**src/rtl/scie_fir_pkg.sv**
```systemverilog
// rtl/scie_fir_pkg.sv - shared opcodes and FSM state type for the multi-channel SCIE FIR
package scie_fir_pkg;

   localparam logic [6:0] OP_SETCOEF = 7'h0B;
   localparam logic [6:0] OP_PUSH    = 7'h2B;
   localparam logic [6:0] OP_READ    = 7'h5B;
   localparam logic [6:0] OP_CLEAR   = 7'h7B;

   typedef enum logic {
      IDLE = 1'b0,
      MAC  = 1'b1
   } state_e;

endpackage

```
**src/rtl/scie_fir_mac.sv**
```systemverilog
// rtl/scie_fir_mac.sv - registered multiply-accumulate; signed saturating when SCIE_FIR_SAT_EN is defined
module scie_fir_mac #(
   parameter int DATA_W = 32
) (
   input  logic              clock,
   input  logic              reset,
   input  logic              clr,
   input  logic              en,
   input  logic [DATA_W-1:0] coef,
   input  logic [DATA_W-1:0] samp,
   output logic [DATA_W-1:0] sum
);

   logic [DATA_W-1:0] acc_q, acc_d;

`ifdef SCIE_FIR_SAT_EN
   localparam logic signed [2*DATA_W:0] SAT_MAX = {{(DATA_W+2){1'b0}}, {(DATA_W-1){1'b1}}};
   localparam logic signed [2*DATA_W:0] SAT_MIN = {{(DATA_W+2){1'b1}}, {(DATA_W-1){1'b0}}};

   logic signed [DATA_W-1:0]   coef_s, samp_s, acc_s;
   logic signed [2*DATA_W-1:0] prod_w;
   logic signed [2*DATA_W:0]   sum_w;

   // Full-width signed product added to the running sum, then clamped to DATA_W range
   always_comb begin
      coef_s = coef;
      samp_s = samp;
      acc_s  = acc_q;
      prod_w = coef_s * samp_s;
      sum_w  = acc_s + prod_w;
      if (sum_w > SAT_MAX) begin
         sum = SAT_MAX[DATA_W-1:0];
      end else if (sum_w < SAT_MIN) begin
         sum = SAT_MIN[DATA_W-1:0];
      end else begin
         sum = sum_w[DATA_W-1:0];
      end
   end
`else
   logic [DATA_W-1:0] prod;

   // Unsigned product truncated to DATA_W; accumulation wraps
   always_comb begin
      prod = coef * samp;
      sum  = acc_q + prod;
   end
`endif

   // Clear wins over enable so a new PUSH always starts from zero
   always_comb begin
      acc_d = acc_q;
      if (clr) begin
         acc_d = '0;
      end else if (en) begin
         acc_d = sum;
      end
   end

   // Accumulator register
   always_ff @(posedge clock or negedge reset) begin
      if (!reset) begin
         acc_q <= '0;
      end else begin
         acc_q <= acc_d;
      end
   end

endmodule

```
**src/rtl/scie_fir_mc.sv**
```systemverilog
// rtl/scie_fir_mc.sv - multi-channel time-shared FIR custom-instruction unit (option: SCIE_FIR_SAT_EN)
module scie_fir_mc
   import scie_fir_pkg::*;
#(
   parameter int DATA_W   = 32,
   parameter int TAPS     = 5,
   parameter int CHANNELS = 2
) (
   input  logic              clock,
   input  logic              reset,
   input  logic              io_valid,
   output logic              io_ready,
   input  logic [31:0]       io_insn,
   input  logic [DATA_W-1:0] io_rs1,
   input  logic [DATA_W-1:0] io_rs2,
   output logic [DATA_W-1:0] io_rd,
   output logic              io_busy
);

   localparam int CH_W  = (CHANNELS > 1) ? $clog2(CHANNELS) : 1;
   localparam int TAP_W = $clog2(TAPS);
   localparam logic [DATA_W-1:0] TAPS_LIM = DATA_W'(TAPS);
   localparam logic [DATA_W-1:0] CH_LIM   = DATA_W'(CHANNELS);
   localparam logic [TAP_W-1:0]  K_LAST   = TAP_W'(TAPS - 1);

   state_e            state_q, state_d;
   logic [TAP_W-1:0]  k_q, k_d;
   logic [CH_W-1:0]   ch_q, ch_d;
   logic [DATA_W-1:0] rd_q, rd_d;
   logic [DATA_W-1:0] coef_q [TAPS];
   logic [DATA_W-1:0] coef_d [TAPS];
   logic [DATA_W-1:0] x_q    [CHANNELS][TAPS];
   logic [DATA_W-1:0] x_d    [CHANNELS][TAPS];
   logic [DATA_W-1:0] res_q  [CHANNELS];
   logic [DATA_W-1:0] res_d  [CHANNELS];

   logic              accept;
   logic [6:0]        opcode;
   logic [CH_W-1:0]   ch_sel;
   logic [TAP_W-1:0]  tap_sel;
   logic              mac_clr, mac_en;
   logic [DATA_W-1:0] mac_coef, mac_samp, mac_sum;
   logic              unused_insn;

   assign unused_insn = ^io_insn[31:7];
   assign io_ready    = (state_q == IDLE);
   assign io_busy     = ~io_ready;
   assign io_rd       = rd_q;

   // Command decode, delay-line shift and MAC sequencing; one tap per cycle while busy
   always_comb begin
      state_d  = state_q;
      k_d      = k_q;
      ch_d     = ch_q;
      rd_d     = rd_q;
      coef_d   = coef_q;
      x_d      = x_q;
      res_d    = res_q;
      mac_clr  = 1'b0;
      mac_en   = 1'b0;
      accept   = io_valid && (state_q == IDLE);
      opcode   = io_insn[6:0];
      ch_sel   = io_rs2[CH_W-1:0];
      tap_sel  = io_rs2[TAP_W-1:0];
      mac_coef = coef_q[k_q];
      mac_samp = x_q[ch_q][k_q];

      if (state_q == MAC) begin
         mac_en = 1'b1;
         if (k_q == K_LAST) begin
            res_d[ch_q] = mac_sum;
            state_d     = IDLE;
            k_d         = '0;
         end else begin
            k_d = k_q + 1'b1;
         end
      end else if (accept) begin
         case (opcode)
            OP_SETCOEF: begin
               if (io_rs2 < TAPS_LIM) begin
                  coef_d[tap_sel] = io_rs1;
               end
            end
            OP_PUSH: begin
               if (io_rs2 < CH_LIM) begin
                  for (int k = TAPS - 1; k > 0; k--) begin
                     x_d[ch_sel][k] = x_q[ch_sel][k-1];
                  end
                  x_d[ch_sel][0] = io_rs1;
                  ch_d           = ch_sel;
                  k_d            = '0;
                  state_d        = MAC;
                  mac_clr        = 1'b1;
               end
            end
            OP_READ: begin
               rd_d = (io_rs2 < CH_LIM) ? res_q[ch_sel] : '0;
            end
            OP_CLEAR: begin
               for (int c = 0; c < CHANNELS; c++) begin
                  if (io_rs2[DATA_W-1] || (io_rs2 == DATA_W'(c))) begin
                     res_d[c] = '0;
                     for (int k = 0; k < TAPS; k++) begin
                        x_d[c][k] = '0;
                     end
                  end
               end
            end
            default: begin
            end
         endcase
      end
   end

   // All architectural state; reset aborts any MAC in flight without writing a result
   always_ff @(posedge clock or negedge reset) begin
      if (!reset) begin
         state_q <= IDLE;
         k_q     <= '0;
         ch_q    <= '0;
         rd_q    <= '0;
         for (int k = 0; k < TAPS; k++) begin
            coef_q[k] <= '0;
         end
         for (int c = 0; c < CHANNELS; c++) begin
            res_q[c] <= '0;
            for (int k = 0; k < TAPS; k++) begin
               x_q[c][k] <= '0;
            end
         end
      end else begin
         state_q <= state_d;
         k_q     <= k_d;
         ch_q    <= ch_d;
         rd_q    <= rd_d;
         coef_q  <= coef_d;
         x_q     <= x_d;
         res_q   <= res_d;
      end
   end

   scie_fir_mac #(
      .DATA_W (DATA_W)
   ) u_mac (
      .clock (clock),
      .reset (reset),
      .clr   (mac_clr),
      .en    (mac_en),
      .coef  (mac_coef),
      .samp  (mac_samp),
      .sum   (mac_sum)
   );

endmodule
```
**config.mk**
```make
export PLATFORM = asap7
export DESIGN_NAME = scie_fir_mc
export DESIGN_NICKNAME = d
export VERILOG_FILES = /design/src/rtl/scie_fir_pkg.sv /design/src/rtl/scie_fir_mac.sv /design/src/rtl/scie_fir_mc.sv
export SDC_FILE = /design/constraint.sdc
export NUM_CORES = 2
export LEC_CHECK = 0
export ABC_CLOCK_PERIOD_IN_PS = 1290
export BUFFER_PORTS_ARGS = -buffer_cell BUFx3_ASAP7_75t_R
export CORE_AREA = 1 1 29 43.2
export CORNER = TC
export CTS_BUF_LIST = BUFx16f_ASAP7_75t_R
export DETAILED_ROUTE_END_ITERATION = 16
export DIE_AREA = 0 0 30 44.2
export PLACE_DENSITY = 0.79
export SYNTH_ARGS = -nofsm -noshare
export SYNTH_HDL_FRONTEND = slang
export SYNTH_SLANG_ARGS = --single-unit
```
**constraint.sdc**
```tcl
# times in ps, capacitances in fF
create_clock -name clock -period 1290 [get_ports clock]
set_input_delay 129 -clock clock [delete_from_list [all_inputs] [get_ports clock]]
set_output_delay 129 -clock clock [all_outputs]
set_load 3 [all_outputs]
```
==> out/summary.txt <==
outcome: finished, violations left
failing checks: max-slew violations
Die Ht: 44.2 µm
Setup CP Type: flip-flop to flip-flop
Clock Path Buffers: 3
Crit Path Max Fanout: 6
root buffer cell: BUFx16f
HPWL Detailed: 10900 µm
clock tree sinks: 613
Yosys top cell by area: DFFASRHQNx1
n_diodes: 0
via/cell ratio: 7.65
ranking of synthesized cells by area: DFFASRHQNx1, FAx1, NAND2x1
die width: 30 µm
Initial DRT Pass Iterations: 5
Slew Limit Fails: 50
Slew @ Worst Pin: 338 ps
htree depth: 1
Placed Cells: 5794
GPL Wtd Cong: 0.611
post-route setup TNS: 0 ps
via count: 45900
cell with the most instances on the worst path: FAx1
die footprint: 1330 µm²
CTS tree: built
Core Box Area: 1180 µm²
top cells by count, synth: INVx1, DFFASRHQNx1, NAND2x1
Worst-path clk slew: 19 ps
post-synthesis sequential area ratio: 35.0%
vias in the first global route: 42000
Hold Fails Final Rpt: 0
WP data required: 1350 ps
Total GRT Usage: 13.5%
Top FF cell, synth: DFFASRHQNx1
clock latency on the worst-skew pair: 92 ps
max_slew headroom: -5.59%
RSZ-0062 raised after global routing: true
Rows: 156
first-pass GRT wire length: 23100 µm
slowest CP cell: FAx1
fin nets: 6100
Worst path max stage delay: 70 ps
Synth warnings: 1
WL/cell: 2.54 µm
Tmin final: 1289 ps
Arr. time, crit path: 1349 ps
Routed WL: 15300 µm
GRT overflow: 0
cells after synthesis: 4858
Post-Syn Area: 665 µm²
Max Cap Viol: 0
share of the synthesized area in the top cell type: 35.0%
Setup violations, final: 0
Setup crit start kind: flip-flop
Num CTS Buffers: 30
fin cells: 6003
Starting Density: 56.4%
minimum hold slack: 38.4 ps
pin count of the biggest net entering global routing: 154
DRC: 0
HP Class: input pin to async pin
FFs w/ async S/R, synth: 100%
Final Skew: 14.1 ps
Starting DRT DRC Count: 1426
antenna-violating nets left: 0
fillers: 5873
Mean Syn Cell Area: 0.137 µm²
Buffers on Ports: 107
share of cells above drive strength 1: 30.3%
io pins: 133
Fmax: 776 MHz
final critical-path share of the clock period: 100%
Netlist cell types: 45
FF+latch count, synth: 613
crit end category: flip-flop
most numerous cell in the Yosys netlist: INVx1
P&R area growth vs syn: 10.9%
## critical path: cells and delay by family (launching register included)
kind                     cells  cell delay, ps
adder cells (fa/ha/maj)     11             501
buffers and inverters       10             226
AO/OA/AOI/OAI                7             195
XOR/XNOR                     4             146
AND/OR/NAND/NOR              5             115
flip-flops                   1              60
## cells in the final DEF (no fill, tap or decap), types with 32 or more instances in the layout
cell         Yosys  final
BUFx6f           2     80
XOR2x2          87     87
AO32x1         182    180
AND3x1          32     32
AND2x2         428    422
NOR2x1          77     76
MAJx2           49     49
FAx1           412    412
BUFx3           13    312
XNOR2x2        157    157
TIEHIx1          1    613
AO21x1         112    101
INVx1          841    844
OR3x1          112    112
OR2x2           55     54
OAI21x1         35     35
NAND2x1        597    590
OA21x2         184    184
OAI22x1        230    230
DFFASRHQNx1    613    613
OA211x2        191    191
## state kept, by name, indices dropped and copies added (netlist names)
signal,cells
ch_q,1
coef_q,160
io_rd,32
state_q,1
k_q,3
res_q,64
u_mac.acc_q,32
x_q,320
## routing by layer
layer | up-vias | GRT usage, % | routed length, µm
M5 | 14 | 2.90 | 519
M1 | 15600 | - | -
M6 | 8 | 0.00467 | 13
M4 | 343 | 1.51 | 1800
M3 | 3614 | 32.2 | 8840
M2 | 26400 | 28.7 | 4070
M7 | - | 0.125 | 19
## cells by family after synthesis
kind of cell    Yosys count  synth area share (%)
fa+ha+maj               461                  13.6
other cells               1               0.00658
buf+inv                1195                  9.51
compound gates         1009                  18.2
flops                   613                  35.0
simple gates           1324                  17.5
xor+xnor                255                  6.18
## stage by stage
step	utilization, %	setup slack [ps]	area [µm²]
after floorplan	-	0.250	692
after global placement	59.8	-34.9	705
after detailed placement	59.8	-41.4	705
after CTS	61.3	0.484	722
after global routing	62.6	-26.9	737
final	62.6	0.556	737
## worst paths after layout
path | start | end | slack [ps] | depth (start not counted)
hold / removal | reset | res_q[46] | 38 | 1
setup / recovery | ch_q | res_q[63] | 0.6 | 37
max in group asynchronous | reset | x_q[202] | 870 | 4
hold reg to reg | x_q[53] | x_q[21] | 44 | 1
min in group clock | x_q[53] | x_q[21] | 44 | 1
setup reg to reg | ch_q | res_q[63] | 0.6 | 37
## final cells by class
cell class / count / area [µm²] / area share, %
inverters: 842 / 37.1 / 5.03
repair inverters: 2 / 0.233 / 0.0316
well taps: 391 / 11.4 / 1.55
clock buffers: 30 / 9.62 / 1.31
clock inverters: 25 / 2.48 / 0.336
multi-input cells: 3050 / 370 / 50.2
tie cells: 613 / 26.8 / 3.64
flip-flops and latches: 613 / 232 / 31.5
repair buffers: 437 / 46.8 / 6.35
## timing repair
action	CTS	global route
setup buffers	41	99
pin swaps	46	150
gates cloned	2	13
gates resized for setup	37	102
hold buffers	0	0
setup endpoints to repair	6	9
Power is left out: the tool's default activity adds up to more than one toggle a clock period on the data nets, which glitch-free logic cannot reach.
